`config.mk`:
```
export PLATFORM = ihp-sg13g2
export DESIGN_NAME = apu_reg_writer
export DESIGN_NICKNAME = d
export VERILOG_FILES = /design/src/rtl/apu_reg_writer_pkg.sv /design/src/rtl/apu_reg_writer_parser.sv /design/src/rtl/apu_reg_writer.sv
export SDC_FILE = /design/constraint.sdc
export NUM_CORES = 1
export LEC_CHECK = 0
export BUFFER_PORTS_ARGS = -buffer_cell sg13g2_buf_4
export CORE_MARGIN = 18
export CORE_UTILIZATION = 50
export CTS_BUF_LIST = sg13g2_buf_16
export DETAILED_ROUTE_END_ITERATION = 10
export PLACE_DENSITY_LB_ADDON = 0.08
export REMOVE_ABC_BUFFERS = 1
export SLEW_MARGIN = 40
export SYNTH_ARGS = -nofsm -noshare
export SYNTH_HDL_FRONTEND = slang
export SYNTH_SLANG_ARGS = --single-unit
```
`constraint.sdc`:
```
create_clock -name clk -period 1.61 [get_ports clk]
set_input_delay 0.322 -clock clk [delete_from_list [all_inputs] [get_ports clk]]
set_output_delay 0.322 -clock clk [all_outputs]
set_load 0.005 [all_outputs]
```
`src/rtl/apu_reg_writer_pkg.sv`:
```
// ---------------------------------------------------------------------------
// apu_reg_writer_pkg
//   Shared types and field positions for the APU host command stream.
//   Command frame = header byte {1, d7, 0, 0, ch[1:0], r[1:0]} followed by a
//   data byte {0, d[6:0]}; the written value is {d7, d[6:0]}.
// ---------------------------------------------------------------------------
package apu_reg_writer_pkg;

    typedef enum logic [1:0] {
        IDLE      = 2'd0,
        WAIT_DATA = 2'd1,
        COMMIT    = 2'd2
    } state_e;

    localparam int HDR_SYNC    = 7;   // 1 = header, 0 = data
    localparam int HDR_D7      = 6;   // bit 7 of the value being written
    localparam int HDR_RSVD_HI = 5;
    localparam int HDR_RSVD_LO = 4;
    localparam int HDR_CH_HI   = 3;
    localparam int HDR_CH_LO   = 2;
    localparam int HDR_REG_HI  = 1;
    localparam int HDR_REG_LO  = 0;

    // Writes to this register index are announced to the channel via reg_change.
    localparam logic [1:0] REG_TRIGGER = 2'd3;

    // A header is usable only when the reserved bits are clear and the
    // addressed channel exists.
    function automatic logic hdr_valid(input logic [7:0] b, input int unsigned nchan);
        return (b[HDR_RSVD_HI:HDR_RSVD_LO] == 2'b00) &&
               (32'(b[HDR_CH_HI:HDR_CH_LO]) < nchan);
    endfunction

endpackage

```
`src/rtl/apu_reg_writer_parser.sv`:
```
// ---------------------------------------------------------------------------
// apu_cmd_parser
//   Command stream decoder: IDLE / WAIT_DATA / COMMIT state machine, the
//   header-to-data timeout counter and protocol error detection.
//
//   Ports
//     clk, rst_n      clock, asynchronous active-low reset
//     rx_data_i       received byte
//     rx_valid_i      one-cycle strobe qualifying rx_data_i
//     wr_en_o         register write this cycle (data byte accepted)
//     wr_ch_o/reg_o   write address
//     wr_val_o        write value {d7, d[6:0]}
//     trig_o          COMMIT of a REG_TRIGGER write: toggle reg_change on this edge
//     trig_ch_o       channel to toggle
//     err_inc_o       number of protocol errors detected this cycle (0..2)
// ---------------------------------------------------------------------------
module apu_cmd_parser
    import apu_reg_writer_pkg::*;
#(
    parameter int NUM_CHAN = 4,
    parameter int TIMEOUT  = 65535
) (
    input  logic       clk,
    input  logic       rst_n,
    input  logic [7:0] rx_data_i,
    input  logic       rx_valid_i,
    output logic       wr_en_o,
    output logic [1:0] wr_ch_o,
    output logic [1:0] wr_reg_o,
    output logic [7:0] wr_val_o,
    output logic       trig_o,
    output logic [1:0] trig_ch_o,
    output logic [1:0] err_inc_o
);

    state_e      state_q, state_d;
    logic        d7_q, d7_d;
    logic [1:0]  ch_q, ch_d;
    logic [1:0]  r_q, r_d;
    logic [15:0] cnt_q, cnt_d;

    logic byte_hdr;
    logic byte_dat;
    logic hdr_ok;

    assign byte_hdr = rx_valid_i &&  rx_data_i[HDR_SYNC];
    assign byte_dat = rx_valid_i && !rx_data_i[HDR_SYNC];
    assign hdr_ok   = hdr_valid(rx_data_i, NUM_CHAN);

    // The write is decoded combinationally so regs_out lands on the edge that
    // leaves WAIT_DATA; the toggle then follows one edge later from COMMIT,
    // giving the channel a full cycle of stable data before it sees the edge.
    assign wr_ch_o   = ch_q;
    assign wr_reg_o  = r_q;
    assign wr_val_o  = {d7_q, rx_data_i[6:0]};
    assign trig_o    = (state_q == COMMIT) && (r_q == REG_TRIGGER);
    assign trig_ch_o = ch_q;

    always_comb begin
        state_d   = state_q;
        d7_d      = d7_q;
        ch_d      = ch_q;
        r_d       = r_q;
        cnt_d     = cnt_q;
        wr_en_o   = 1'b0;
        err_inc_o = 2'd0;

        case (state_q)
            WAIT_DATA: begin
                if (byte_dat) begin
                    wr_en_o = 1'b1;
                    state_d = COMMIT;
                end else if (!rx_valid_i) begin
                    cnt_d = cnt_q + 16'd1;
                    if (cnt_d == 16'(TIMEOUT)) begin
                        err_inc_o = 2'd1;
                        state_d   = IDLE;
                    end
                end
            end
            default: begin
                // IDLE and COMMIT share the same byte handling, so a byte
                // arriving during COMMIT is never lost.
                state_d = IDLE;
                if (byte_dat) begin
                    err_inc_o = 2'd1;
                end
            end
        endcase

        // Headers restart framing from any state. An interrupted frame costs
        // one error, an unusable header costs another.
        if (byte_hdr) begin
            err_inc_o = {1'b0, state_q == WAIT_DATA} + {1'b0, !hdr_ok};
            if (hdr_ok) begin
                d7_d    = rx_data_i[HDR_D7];
                ch_d    = rx_data_i[HDR_CH_HI:HDR_CH_LO];
                r_d     = rx_data_i[HDR_REG_HI:HDR_REG_LO];
                cnt_d   = 16'd0;
                state_d = WAIT_DATA;
            end else begin
                state_d = IDLE;
            end
        end
    end

    always_ff @(posedge clk or negedge rst_n) begin
        if (!rst_n) begin
            state_q <= IDLE;
            d7_q    <= 1'b0;
            ch_q    <= 2'd0;
            r_q     <= 2'd0;
            cnt_q   <= 16'd0;
        end else begin
            state_q <= state_d;
            d7_q    <= d7_d;
            ch_q    <= ch_d;
            r_q     <= r_d;
            cnt_q   <= cnt_d;
        end
    end

endmodule

```
`src/rtl/apu_reg_writer.sv`:
```
// ---------------------------------------------------------------------------
// apu_reg_writer
//   Host-side register file for the sound channels. Decodes the 2-byte
//   command stream (apu_cmd_parser) and holds four 8-bit registers per
//   channel, a per-channel reg_change toggle and a saturating error count.
//
//   Ports
//     clk, rst_n   clock, asynchronous active-low reset
//     rx_data      received byte
//     rx_valid     one-cycle strobe qualifying rx_data
//     regs_out     channel c, register r at [c*32 + r*8 +: 8]
//     reg_change   per-channel toggle, flips once per committed register-3 write
//     err_count    saturating protocol error count
//
//   NUM_CHAN must be 1..4 (2-bit channel field); TIMEOUT must be 1..65535.
// ---------------------------------------------------------------------------
module apu_reg_writer
    import apu_reg_writer_pkg::*;
#(
    parameter int NUM_CHAN = 4,
    parameter int TIMEOUT  = 65535
) (
    input  logic                    clk,
    input  logic                    rst_n,
    input  logic [7:0]              rx_data,
    input  logic                    rx_valid,
    output logic [NUM_CHAN*32-1:0]  regs_out,
    output logic [NUM_CHAN-1:0]     reg_change,
    output logic [7:0]              err_count
);

    logic       wr_en;
    logic [1:0] wr_ch;
    logic [1:0] wr_reg;
    logic [7:0] wr_val;
    logic       trig;
    logic [1:0] trig_ch;
    logic [1:0] err_inc;

    logic [NUM_CHAN*32-1:0] regs_q;
    logic [NUM_CHAN-1:0]    chg_q;
    logic [7:0]             err_q, err_d;

    function automatic logic [7:0] sat_add8(input logic [7:0] a, input logic [1:0] b);
        logic [8:0] s;
        s = {1'b0, a} + {7'b0, b};
        return s[8] ? 8'hFF : s[7:0];
    endfunction

    apu_cmd_parser #(
        .NUM_CHAN (NUM_CHAN),
        .TIMEOUT  (TIMEOUT)
    ) u_parser (
        .clk        (clk),
        .rst_n      (rst_n),
        .rx_data_i  (rx_data),
        .rx_valid_i (rx_valid),
        .wr_en_o    (wr_en),
        .wr_ch_o    (wr_ch),
        .wr_reg_o   (wr_reg),
        .wr_val_o   (wr_val),
        .trig_o     (trig),
        .trig_ch_o  (trig_ch),
        .err_inc_o  (err_inc)
    );

    assign err_d = sat_add8(err_q, err_inc);

    always_ff @(posedge clk or negedge rst_n) begin
        if (!rst_n) begin
            regs_q <= '0;
            chg_q  <= '0;
            err_q  <= 8'd0;
        end else begin
            for (int c = 0; c < NUM_CHAN; c++) begin
                for (int r = 0; r < 4; r++) begin
                    if (wr_en && (wr_ch == 2'(c)) && (wr_reg == 2'(r))) begin
                        regs_q[c*32 + r*8 +: 8] <= wr_val;
                    end
                end
                if (trig && (trig_ch == 2'(c))) begin
                    chg_q[c] <= ~chg_q[c];
                end
            end
            err_q <= err_d;
        end
    end

    assign regs_out   = regs_q;
    assign reg_change = chg_q;
    assign err_count  = err_q;

endmodule

```
==> results of run 1 <==
==> layer usage <==
metal / track usage (%) / vias to the layer above / share of wire (%)
Metal5: 0 / - / 0
Metal4: 0 / 0 / 0.58
Metal3: 13.6 / 41 / 43
Metal2: 23.2 / 2104 / 56
Metal1: - / 2328 / -
==> cell families (layout without fill, tap and decap cells) <==
| kind of cell | after synthesis | in the layout | share of synthesized area (%) |
|---|---|---|---|
| flops | 163 | 163 | 64.6 |
| simple gates | 107 | 107 | 7.90 |
| compound gates | 27 | 27 | 2.29 |
| buf+inv | 53 | 284 | 3.20 |
| mux | 136 | 136 | 20.0 |
| xor+xnor | 17 | 17 | 2.00 |
==> synth_stat cells <==
cell	count
a221oi_1	2
nor2_2	3
nor2b_2	1
buf_1	21
or2_1	2
buf_2	19
a21oi_2	1
dfrbpq_1	163
nor3_2	4
inv_1	13
mux2_1	136
nand2_1	28
nor2_1	22
nor3_1	9
nand4_1	11
o21ai_1	10
a21oi_1	8
nand3_1	12
nor4_2	1
nor4_1	2
nand3b_1	2
a21o_1	6
xor2_1	13
and2_1	1
xnor2_1	4
nand2b_1	5
or3_1	4
==> layout by cell type (no fill, tap or decap) <==
| master | instances |
|---|---|
| and2_1 | 1 |
| a21oi_2 | 1 |
| nor4_1 | 2 |
| a21o_1 | 6 |
| nand2_1 | 28 |
| nand3_1 | 12 |
| a221oi_1 | 2 |
| nor3_1 | 9 |
| buf_16 | 49 |
| nor4_2 | 1 |
| nand3b_1 | 2 |
| nand4_1 | 11 |
| or2_1 | 2 |
| o21ai_1 | 10 |
| inv_1 | 16 |
| nor2_1 | 22 |
| dfrbpq_1 | 163 |
| nor2_2 | 3 |
| a21oi_1 | 8 |
| or3_1 | 4 |
| buf_4 | 150 |
| nor3_2 | 4 |
| xor2_1 | 13 |
| nand2b_1 | 5 |
| nor2b_2 | 1 |
| xnor2_1 | 4 |
| buf_1 | 59 |
| buf_2 | 10 |
| mux2_1 | 136 |
==> report_power, final <==
part	switching [mW]	total [mW]	internal, mW
Combinational	0.357	0.922	0.565
Clock	1.57	5.98	4.41
Sequential	0.235	6.30	6.06
==> flip-flops by register name, summed over array words and instances (netlist names) <==
| name | flops |
|---|---|
| u_parser.d7_q | 1 |
| reg_change | 4 |
| u_parser.wr_reg_o | 2 |
| u_parser.cnt_q | 16 |
| err_count | 8 |
| u_parser.state_q | 2 |
| u_parser.trig_ch_o | 2 |
| regs_out | 128 |
==> metrics by stage <==
stage               area [µm²]  total power [mW]  hold slack (ps)  worst slack [ps]
CTS                      17000              13.3              220               201
finish                   17000              13.2              241               188
global route             17000              13.5              226              78.6
floorplan                12000              6.57              264              74.3
detailed placement       14700              7.27              292               153
global placement         14700              7.25              284               184
==> path summary, 6_finish.rpt <==
path | endpoint | slack [ps]
max | err_count[6]$_DFF_PN0_ | 190
min | regs_out[43]$_DFFE_PN0P_ | 240
max reg2reg | err_count[6]$_DFF_PN0_ | 190
min reg2reg | reg_change[1]$_DFFE_PN0P_ | 300
max in group asynchronous | err_count[7]$_DFF_PN0_ | 820
min in group asynchronous | regs_out[115]$_DFFE_PN0P_ | 420
==> final cells by class <==
type	instances	area, µm²	area share, %
Clock buffer	49	2220	13.1
Clock inverter	3	16.3	0.0963
Timing Repair Buffer	219	2700	15.9
Sequential cell	163	7990	47.1
Multi-Input combinational cell	287	3970	23.4
Inverter	13	70.8	0.417
==> critical path, cell delays in order, from the launching register on <==
cell	delay, ps
dfrbpq_1	210
nand4_1	250
nor4_2	200
nand4_1	310
a21oi_2	160
mux2_1	180
==> results, run 1 <==
- The share of Yosys cell area claimed by the top area cell type is 64.6%.
- Detailed routing placed a total of 144 µm of wire on Metal4.
- The repair_antennas step left the layout with diodes totalling 0.
- The flow ran to the end, but the final reports show violations.
- The startpoint type of the worst setup path is a register.
- The flip-flop and latch count after synthesis is 163.
- The initial antenna violation count is 0.
- The iteration count of the initial detailed-routing pass is 4.
- The reported max-cap violation count is 0.
- The via count of the first global-routing pass came to 4859.
- The area overhead of the layout relative to synthesis is 37.3%.
- Setup violations remaining at the end of the flow were counted as 0.
- During placement, the flow inserted port buffers numbering 150.
- In this run the most critical hold path is launched from rx_data[3].
- Data arrives at the worst endpoint at 1590 ps.
- The sequential area share after synthesis is 64.6%.
- The cell count of the worst hold path is 2.
- The worst-case IR drop observed on VDD is 6.28 mV.
- The tree is rooted in a buf_16.
- Dividing total power by cell area gives a power density of 778 mW/mm².
- The total length of routed wires is 24700 µm.
- Buffers inserted to repair hold after CTS numbered 0.
- The post-route clock skew is 4.14 ps.
- Counting cells, the worst reg-to-reg path comes to 5.
- The routed layout has 4473 vias.
- The post-route DRC violation count is 0.
- The critical path in this run is classified as reg -> reg.
- The depth of the CTS H-tree is 5.
- The worst setup path is captured at a register.
- The congestion estimate from routability-driven global placement came to 0.508.
- Sorting the synthesized cells by area gives the leading types as dfrbpq_1, mux2_1, nand2_1.
- Once the floorplan was initialized, standard cells occupied 50.9% of the core.
- For this design, the sink count on the clock tree is 163.
- At the pin with the least slew margin, the transition time is 381 ps.
- The final max-slew violation count is 0.
- The count of unique library cells instantiated by Yosys is 27.
- The leakage dissipation is 630 nW.
- After floorplanning, the core was divided into 41 placement rows.
- The final reports fail on max-fanout violations.
- The number of design-rule violations left by the first detailed-router iteration is 233.
- The clock latency on the worst-skew pair is 290 ps.
- The floorplan die area is 0.0373 mm².
- The post-synthesis area per instance is 24.6 µm².
- The total of fill cells in the finished design is 998.
- The via density per instance is 6.09.
- The area inside the core boundary is 0.0243 mm².
- The number of setup buffers added after CTS is 0.
- The total global routing overflow is 0.
- The critical path starts at u_parser.cnt_q[11]$_DFF_PN0_.
- The total length of routed Metal3 wires is 10600 µm.
- The first global-routing pass estimated 37100 µm of wire.
- In this run the cell area of the synthesized design comes to 0.0124 mm².
- Along the worst path, the maximum fanout reaches 4.
- The proportion of layout cells with a drive suffix above 1 is 29.8%.
- The count of warnings emitted by yosys is 1.
- The reg-to-reg startpoint is u_parser.cnt_q[11]$_DFF_PN0_.
- The number of cells after detailed placement is 682.
- The wire length on Metal2 is 13900 µm.
- The worst path needs 1420 ps of the cycle, external delays included.
- The die height is 193 µm.
- The number of gates resized after cts is 0.
- The flow inserted 0 tap cells.
- The number of clock buffers added by TritonCTS is 49.
- The count of final hold-check violations is 0.
- The mean routed wirelength per cell is 33.7 µm.
- The endpoint required time on the critical path is 1770 ps.
- The synthesized netlist cell count is 503.
- The max-fanout violation count is 1.
- The clock-pin transition on the worst setup and hold timing paths is 20 ps.
- Dividing the final minimum period by the clock period gives 88.3%.
- The top-level port count is 151.
- The worst-case clock buffer depth is 3.
- Detailed placement finished with a half-perimeter wire length of 18800 µm.
- In the final design database the tool counted 744 nets.
- dfrbpq_1 takes more of the synthesized area than any other cell.
- The largest net degree at the start of global routing is 17.
- Setup repair after global routing left no endpoint under its margin.
- Headroom to the max-slew limit came out at 84.8%.
- The highest clock rate is 703 MHz.
- The post-route setup TNS is 0 ps.
- In this run the remaining antenna-violating nets after routing total 0.
- The clock tree from TritonCTS is done.
- The total global routing track utilization is 8.94%.
- The finished layout holds 734 standard cells, fillers aside.
- The core occupancy in the finished layout is 70.0%.
- In this run the worst hold path is classified as in -> reg.
- The die outline width is 193 µm.
(Power assumes the default switching activity.)
==> inputs of run 2 (changes only) <==
--- a/config.mk
+++ b/config.mk
@@ -6,7 +6,7 @@
 export NUM_CORES = 1
 export LEC_CHECK = 0
 export BUFFER_PORTS_ARGS = -buffer_cell sg13g2_buf_4
-export CORE_MARGIN = 18
+export CORE_MARGIN = 20
 export CORE_UTILIZATION = 50
 export CTS_BUF_LIST = sg13g2_buf_16
 export DETAILED_ROUTE_END_ITERATION = 10
@@ -15,4 +15,5 @@
 export SLEW_MARGIN = 40
 export SYNTH_ARGS = -nofsm -noshare
 export SYNTH_HDL_FRONTEND = slang
+export SYNTH_HIERARCHICAL = 1
 export SYNTH_SLANG_ARGS = --single-unit
==> run 2 against run 1 <==
The run still ends with max-fanout violations unresolved; clock power is essentially flat; synthesized cell count fell by 6.0%; design area grew 1.5%; worst hold slack got worse by 41 ps; sequential cell count stayed put; first-iteration DRC count shrank 21%; register-to-register slack lost 100 ps; critical path type unchanged; critical endpoint is now err_count[3]$_DFF_PN0_.
==> results, run 2 <==
- The reported max-cap violation count is 0 (unchanged).
- The endpoint required time on the critical path is 1770 ps (about the same).
- The core occupancy in the finished layout is 72.5% (+2.6 points).
- The share of the clock period used by the worst path after layout came to 94.8% (+6.5 points).
- The detailed placer's ending HPWL is 19200 µm (+2.0%).
- The largest fanout on the critical path is 4 (unchanged).
- By count the netlist is led by dfrbpq_1, mux2_1, buf_1.
- The tree is rooted in a buf_16.
- The largest net degree at the start of global routing is 17 (unchanged).
- The reg-to-reg startpoint is u_parser/cnt_q[1]$_DFF_PN0_.
- The number of tap cells inserted came to 0 (unchanged).
- The actual transition at the worst max-transition pin is 300 ps (-80.6 ps).
- The number of antenna cells inserted is 0 (unchanged).
- The total global routing overflow is 0 (unchanged).
- The total global routing track utilization is 8.77% (-0.18 points).
- The highest clock rate came to 655 MHz (-6.8%).
- The proportion of layout cells with a drive suffix above 1 is 33.6% (+3.7 points).
- Of all cell types, the one taking the most synthesized area is dfrbpq_1.
- The number of I/O port buffers came to 150 (unchanged).
- The area overhead of the layout relative to synthesis is 38.7%.
- The vias after detailed routing is 4457 (-0.36%).
- The beginning of the worst hold path is rx_data[7].
- The flip-flop count of the largest register after layout is 128 (unchanged).
- The depth of the CTS H-tree is 5 (unchanged).
- The highest ir drop seen on vdd is 6.66 mV (+6.1%).
- The final max-slew violation count is 0 (unchanged).
- The routability-driven placement congestion ratio is 0.538 (+6.0%).
- The count of unique library cells instantiated by Yosys is 35 (+30%).
- The register area is 0.00799 mm² (unchanged).
- The die outline width was 198 µm (+2.3%).
- The global-route wire length before repair is 38400 µm (+3.3%).
- The share of Yosys cell area claimed by the top area cell type came to 64.3% (-0.31 points).
- The power per standard cell area is 778 mW/mm² (about the same).
- The number of design-rule violations left by the first detailed-router iteration is 184 (-21%).
- The worst-case clock buffer depth is 3 (unchanged).
- The mean routed wirelength per cell was 35.2 µm (+4.6%).
- The total length of routed Metal3 wires is 11300 µm (+6.1%).
- The clock-pin transition on the worst setup and hold timing paths is 20 ps (about the same).
- The worst hold path terminates at u_parser/state_q[1]$_DFFE_PN0P_.
- The area inside the core boundary came to 0.0237 mm² (-2.1%).
- The category of the most critical setup path is reg -> reg.
- The starting density of the core came to 52.3% (+1.4 points).
- For this run, the leading register cell type out of synthesis is dfrbpq_1.
- The area of the mapped netlist is 0.0124 mm² (+0.48%).
- The synthesized netlist cell count is 473 (-6.0%).
- The worst setup path is launched from a register.
- The max-fanout violation count was 1 (unchanged).
- The post-route setup TNS is 0 ps (unchanged).
- The smallest hold slack is 200 ps (-41.1 ps).
- The sequential area share after synthesis is 64.3% (-0.31 points).
- In this run the critical register-to-register path is captured at err_count[3]$_DFF_PN0_.
- The clock sink count came to 163 (unchanged).
- The worst-case setup margin in the final layout came to 84.2 ps (-104 ps).
- The top-level port count is 151 (unchanged).
- The die height is 198 µm (+2.3%).
- The post-route clock skew is 5.44 ps (+1.31 ps).
- The kind of path behind the tightest hold check is in -> reg.
- The initial antenna violation count is 0 (unchanged).
- The power consumption was 13.4 mW (+1.4%).
- The worst setup path is captured at a register.
- The remaining number of nets flagged by the antenna check after routing was 0 (unchanged).
- Leaving out fill and tap cells, the most frequent cell in the layout is dfrbpq_1.
- The number of nets in the finished design was 743 (-0.13%).
- The post-synthesis area per instance came to 26.2 µm² (+6.9%).
- The cell count of the worst hold path is 2 (unchanged).
- The wire length on Metal4 is 113 µm (-22%).
- The cell row count is 40 (-2.4%).
- The iteration count of the initial detailed-routing pass was 4 (unchanged).
- The final count of negative-setup-slack endpoints came to 0 (unchanged).
- The floorplan die area is 0.0390 mm² (+4.6%).
- The wire length on Metal2 came to 14400 µm (+3.5%).
- The number of cells after detailed placement is 676 (-0.88%).
- The final instance count without filler cells is 733 (-0.14%).
- The via count of the first global-routing pass came to 4923 (+1.3%).
- The placed cell area is 0.0149 mm² (+1.1%).
- The most critical setup path has its startpoint at u_parser/cnt_q[1]$_DFF_PN0_.
- The flip-flop and latch count after synthesis is 163 (unchanged).
- The flow ran to the end, but the final reports show violations.
- The post-route DRC violation count came to 0 (unchanged).
- The number of cells traversed by the worst register-to-register path is 9 (+4).
- The final period demand of the worst path is 1530 ps (+104 ps).
- The post-placement setup slack is -9.32 ps (-162 ps).
- The count of final hold-check violations is 0 (unchanged).
- The post-layout instance area is 0.0172 mm² (+1.5%).
- Ranked by total cell area, the synthesized netlist is headed by dfrbpq_1, mux2_1, nor3_2.
- The total CTS buffers was 49 (unchanged).
- The count of warnings emitted by yosys is 4 (+3).
- The clock latency on the worst-skew pair is 280 ps (about the same).
- The worst endpoint data arrival time is 1690 ps (+100 ps).
- The checks that failed: max-fanout violations.
- The normalized max-slew margin is 88.0% (+3.2 points).
- The total length of routed wires is 25800 µm (+4.5%).
- The area taken by multi-input logic gates is 0.00405 mm² (+1.8%).
- The total of fill cells in the finished design was 932 (-6.6%).
- In the layout the commonest cells are dfrbpq_1, buf_4, mux2_1.
- Yosys instantiated no cell more often than dfrbpq_1.
- The setup slack on the worst flop-to-flop path is 80 ps (-100 ps).
- The leakage dissipation is 587 nW (-6.8%).
- TritonCTS built the clock tree.
- The via density per instance came to 6.08 (-0.22%).
[run 2: cell count changes after synthesis, moves of 6 or more]
cell,delta
a21oi_1,-6
nor3_2,+8
nor2_1,-6
nand2_1,-17
xor2_1,-7
buf_2,-16
xnor2_1,+6
[run 2: area by class of cell]
class / count / area share [%]
Multi-Input combinational cell: 271 / 23.5
Timing Repair Buffer: 237 / 16.8
Sequential cell: 163 / 46.4
Clock inverter: 3 / 0.0949
Clock buffer: 49 / 12.9
Inverter: 10 / 0.316
[run 2: kinds of logic (layout without fill, tap and decap cells)]
group           count (synthesis)  in the layout  synth area share [%]
buf+inv                        39            299                  3.23
flops                         163            163                  64.3
compound gates                 15             15                  1.29
mux                           141            141                  20.6
xor+xnor                       16             16                  1.87
simple gates                   99             99                  8.68
[run 2: worst max-delay path, stage by stage, from the launching register on]
cell and delay [ps]:
dfrbpq_1 220, and3_1 160, nand3b_1 130, nor4_2 180
a21o_1 140, and3_1 150, a22oi_1 90, buf_4 100
or3_1 190, nand3_1 50
[run 2: where the power goes]
part	switching (mW)	internal (mW)	total, mW
combinational	0.411	0.650	1.06
sequential	0.247	6.10	6.35
clock	1.57	4.41	5.98
total	2.23	11.2	13.4
[run 2: repair_timing]
action                                  4_1_cts  5_1_grt
hold buffers                                  0        0
resized for setup                             0        3
hold endpoints to repair                      0        0
setup buffers                                 0        5
endpoints found under the setup margin        0       71
[run 2: worst max path at each step]
stage	end	cells past startpoint
after global routing	err_count[3]$_DFF_PN0_	9
after detailed placement	err_count[6]$_DFF_PN0_	9
after floorplan	err_count[6]$_DFF_PN0_	8
after CTS	err_count[6]$_DFF_PN0_	8
final	err_count[3]$_DFF_PN0_	9
after global placement	err_count[6]$_DFF_PN0_	9
[run 2: layer usage]
layer	global-route usage [%]	vias up	part of all wire (%)
Metal1	-	2315	-
Metal2	22.5	2120	56
Metal3	13.6	22	44
Metal4	0	0	0.44
Metal5	0	-	0
==> inputs of run 3 (changes only) <==
--- a/config.mk
+++ b/config.mk
@@ -5,6 +5,7 @@
 export SDC_FILE = /design/constraint.sdc
 export NUM_CORES = 1
 export LEC_CHECK = 0
+export ABC_AREA = 1
 export BUFFER_PORTS_ARGS = -buffer_cell sg13g2_buf_4
 export CORE_MARGIN = 20
 export CORE_UTILIZATION = 50
==> run 3 against run 2 <==
Worst hold slack worse by 4.2 ps; register-to-register slack got worse by 250 ps; synthesized area fell by 3.8%; first-iteration DRC count is 43% higher; highest routed layer is now Metal5; critical path depth rose by 5; clock power hardly changed; non-clock buffer count up 27; the flow finishes with violations (max-fanout violations, negative setup slack); design area decreased by 1.1%; die area decreased by 3.1%.
==> results, run 3 <==
- The final count of negative-setup-slack endpoints came to 8 (+8).
- The vias after detailed routing came to 5494 (+23%).
- The total length of routed wires is 28200 µm (+9.4%).
- The clock tree from TritonCTS is done.
- The count of final hold-check violations was 0 (unchanged).
- The actual transition at the worst max-transition pin came to 265 ps (-35.2 ps).
- The flow ran to the end, but the final reports show violations.
- The via count of the first global-routing pass was 5678 (+15%).
- The share of the clock period used by the worst path after layout is 110% (+15 points).
- The proportion of layout cells with a drive suffix above 1 is 27.4% (-6.2 points).
- The leading cell type in the layout, fill and taps excluded is dfrbpq_1.
- The clock sink count is 163 (unchanged).
- The count of warnings emitted by yosys came to 4 (unchanged).
- The number of antenna cells inserted is 0 (unchanged).
- The worst setup path is launched from a register.
- The power consumption is 13.4 mW (+0.35%).
- By count the netlist is led by dfrbpq_1, nand2_1, o21ai_1.
- dfrbpq_1 takes more of the synthesized area than any other cell.
- The number of nets in the finished design was 923 (+24%).
- The max-fanout violation count came to 1 (unchanged).
- The clock-pin transition on the worst setup and hold timing paths is 20 ps (about the same).
- The total length of routed Metal3 wires came to 12300 µm (+9.4%).
- The top-level port count is 151 (unchanged).
- The total global routing track utilization is 9.89% (+1.1 points).
- The reported max-cap violation count is 0 (unchanged).
- The post-route clock skew is 12.3 ps (+6.83 ps).
- The total global routing overflow was 0 (unchanged).
- The share of Yosys cell area claimed by the top area cell type is 66.9% (+2.6 points).
- The initial antenna violation count is 0 (unchanged).
- Setup repair after global routing could not meet its margin everywhere.
- The highest ir drop seen on vdd is 9.92 mV (+49%).
- The via density per instance is 6.02 (-1.0%).
- The detailed placer's ending HPWL is 20500 µm (+6.6%).
- The total of fill cells in the finished design is 969 (+4.0%).
- The largest fanout on the critical path is 6 (+2).
- The kind of path behind the tightest hold check is in -> reg.
- The endpoint required time on the critical path is 1770 ps (about the same).
- The total CTS buffers is 49 (unchanged).
- The worst-case setup margin in the final layout is -163 ps (-247 ps).
- The core occupancy in the finished layout is 73.1% (+0.51 points).
- The post-synthesis area per instance is 18.8 µm² (-28%).
- The sequential area share after synthesis is 66.9% (+2.6 points).
- The top cell types in the final layout, fill and taps aside, are dfrbpq_1, buf_4, nand2_1.
- Among all flip-flop cells after synthesis, the most frequent one is dfrbpq_1.
- The normalized max-slew margin is 89.4% (+1.4 points).
- The flip-flop count of the largest register after layout came to 128 (unchanged).
- The largest net degree at the start of global routing was 17 (unchanged).
- The mean routed wirelength per cell is 30.9 µm (-12%).
- The number of I/O port buffers is 150 (unchanged).
- The power per standard cell area is 790 mW/mm² (+1.5%).
- The post-route DRC violation count came to 0 (unchanged).
- The count of unique library cells instantiated by Yosys is 23 (-34%).
- The synthesized netlist cell count is 634 (+34%).
- The final max-slew violation count was 0 (unchanged).
- The number of tap cells inserted was 0 (unchanged).
- The cell row count is 40 (unchanged).
- The smallest hold slack is 195 ps (-4.23 ps).
- The wire length on Metal2 is 15400 µm (+7.0%).
- The area inside the core boundary is 0.0233 mm² (-1.8%).
- The highest clock rate is 564 MHz (-14%).
- In the post-synthesis netlist, the cell with the most instances is dfrbpq_1.
- The number of cells traversed by the worst register-to-register path came to 14 (+5).
- By startpoint and endpoint, the worst setup path is classified as reg -> reg.
- The flip-flop and latch count after synthesis is 163 (unchanged).
- The number of buffers inserted for hold repair after clock tree synthesis was 0 (unchanged).
- The number of design-rule violations left by the first detailed-router iteration is 263 (+43%).
- The routability-driven placement congestion ratio is 0.563 (+4.6%).
- The leakage dissipation was 559 nW (-4.7%).
- The die outline width is 195 µm (-1.5%).
- The area overhead of the layout relative to synthesis is 42.6%.
- The iteration count of the initial detailed-routing pass is 4 (unchanged).
- The post-route setup TNS is -1100 ps (-1100 ps).
- The worst endpoint data arrival time was 1940 ps (+250 ps).
- The final reports fail on max-fanout violations, negative setup slack.
- The global-route wire length before repair is 42600 µm (+11%).
- The area of the mapped netlist is 0.0119 mm² (-3.8%).
- The post-layout instance area is 0.0170 mm² (-1.1%).
- The starting density of the core is 51.2% (-1.1 points).
- The cell sitting at the root of the clock tree is a buf_16.
- The wire length on Metal4 came to 466 µm (+310%).
- The placed cell area is 0.0146 mm² (-1.6%).
- STA classifies the critical path endpoint as a register.
- The worst-case clock buffer depth is 3 (unchanged).
- The floorplan die area was 0.0378 mm² (-3.1%).
- The clock latency on the worst-skew pair is 290 ps (about the same).
- The remaining number of nets flagged by the antenna check after routing is 0 (unchanged).
- The final period demand of the worst path was 1770 ps (+247 ps).
- The depth of the CTS H-tree is 5 (unchanged).
- The cell count of the worst hold path came to 2 (unchanged).
- Yosys attributes the largest share of cell area to dfrbpq_1, o21ai_1, nand2_1.
- The die height is 195 µm (-1.5%).
run 3: layout make-up:
type                            instances  area, µm²  area share (%)
Clock inverter                          3       16.3          0.0959
Multi-Input combinational cell        402       3520            20.7
Clock buffer                           49       2220            13.1
Sequential cell                       163       7990            46.9
Inverter                               32        176            1.03
Timing Repair Buffer                  264       3100            18.2
run 3: per-layer routing:
layer,up-vias,part of all wire (%),track usage [%]
Metal1,2772,-,-
Metal2,2614,55,25.3
Metal3,106,44,15.4
Metal4,2,1.6,0.0349
Metal5,-,0.042,0
run 3: timing repair:
| action | CTS | global route |
|---|---|---|
| pin swaps | 1 | 6 |
| setup buffers | 2 | 11 |
| resized for setup | 1 | 7 |
| setup endpoints to repair | 8 | 11 |
run 3: critical path: stages (launching register included):
cell and delay, ps:
dfrbpq_2 180, nand3_1 130, nor4_2 160, nand3_1 150, nor2_2 90, nand3_1 110
nand2_2 60, nand2_2 70, o21ai_1 140, nand3_1 140, buf_2 120, nor3_2 70
nand3_1 100, buf_4 110, nand2_1 40
run 3: power breakdown:
| part | internal [mW] | total [mW] | switching, mW |
|---|---|---|---|
| Sequential | 6.12 | 6.36 | 0.235 |
| Clock | 4.41 | 5.99 | 1.59 |
| Combinational | 0.589 | 1.09 | 0.497 |
run 3: cells by family (layout without fill, tap and decap cells):
| kind of cell | Yosys count | in the layout | synth area share [%] |
|---|---|---|---|
| flops | 163 | 163 | 66.9 |
| buf+inv | 69 | 348 | 3.84 |
| xor+xnor | 11 | 11 | 1.34 |
| compound gates | 140 | 140 | 10.6 |
| simple gates | 246 | 246 | 16.5 |
| mux | 5 | 5 | 0.760 |
run 3: final timing paths:
check / from / to / slack, ps
max: u_parser/cnt_q[15]$_DFF_PN0_ / err_count[4]$_DFF_PN0_ / -160
min: rx_data[7] / u_parser/state_q[1]$_DFFE_PN0P_ / 200
max reg2reg: u_parser/cnt_q[15]$_DFF_PN0_ / err_count[4]$_DFF_PN0_ / -160
min reg2reg: regs_out[23]$_DFFE_PN0P_ / regs_out[23]$_DFFE_PN0P_ / 290
max in group asynchronous: rst_n / regs_out[1]$_DFFE_PN0P_ / 800
min in group asynchronous: rst_n / regs_out[55]$_DFFE_PN0P_ / 390
run 3: stage by stage:
stage	cells	setup WS, ps
floorplan	597	-539
global placement	848	22.0
detailed placement	848	-33.2
CTS	902	3.01
global route	913	-274
finish	913	-163
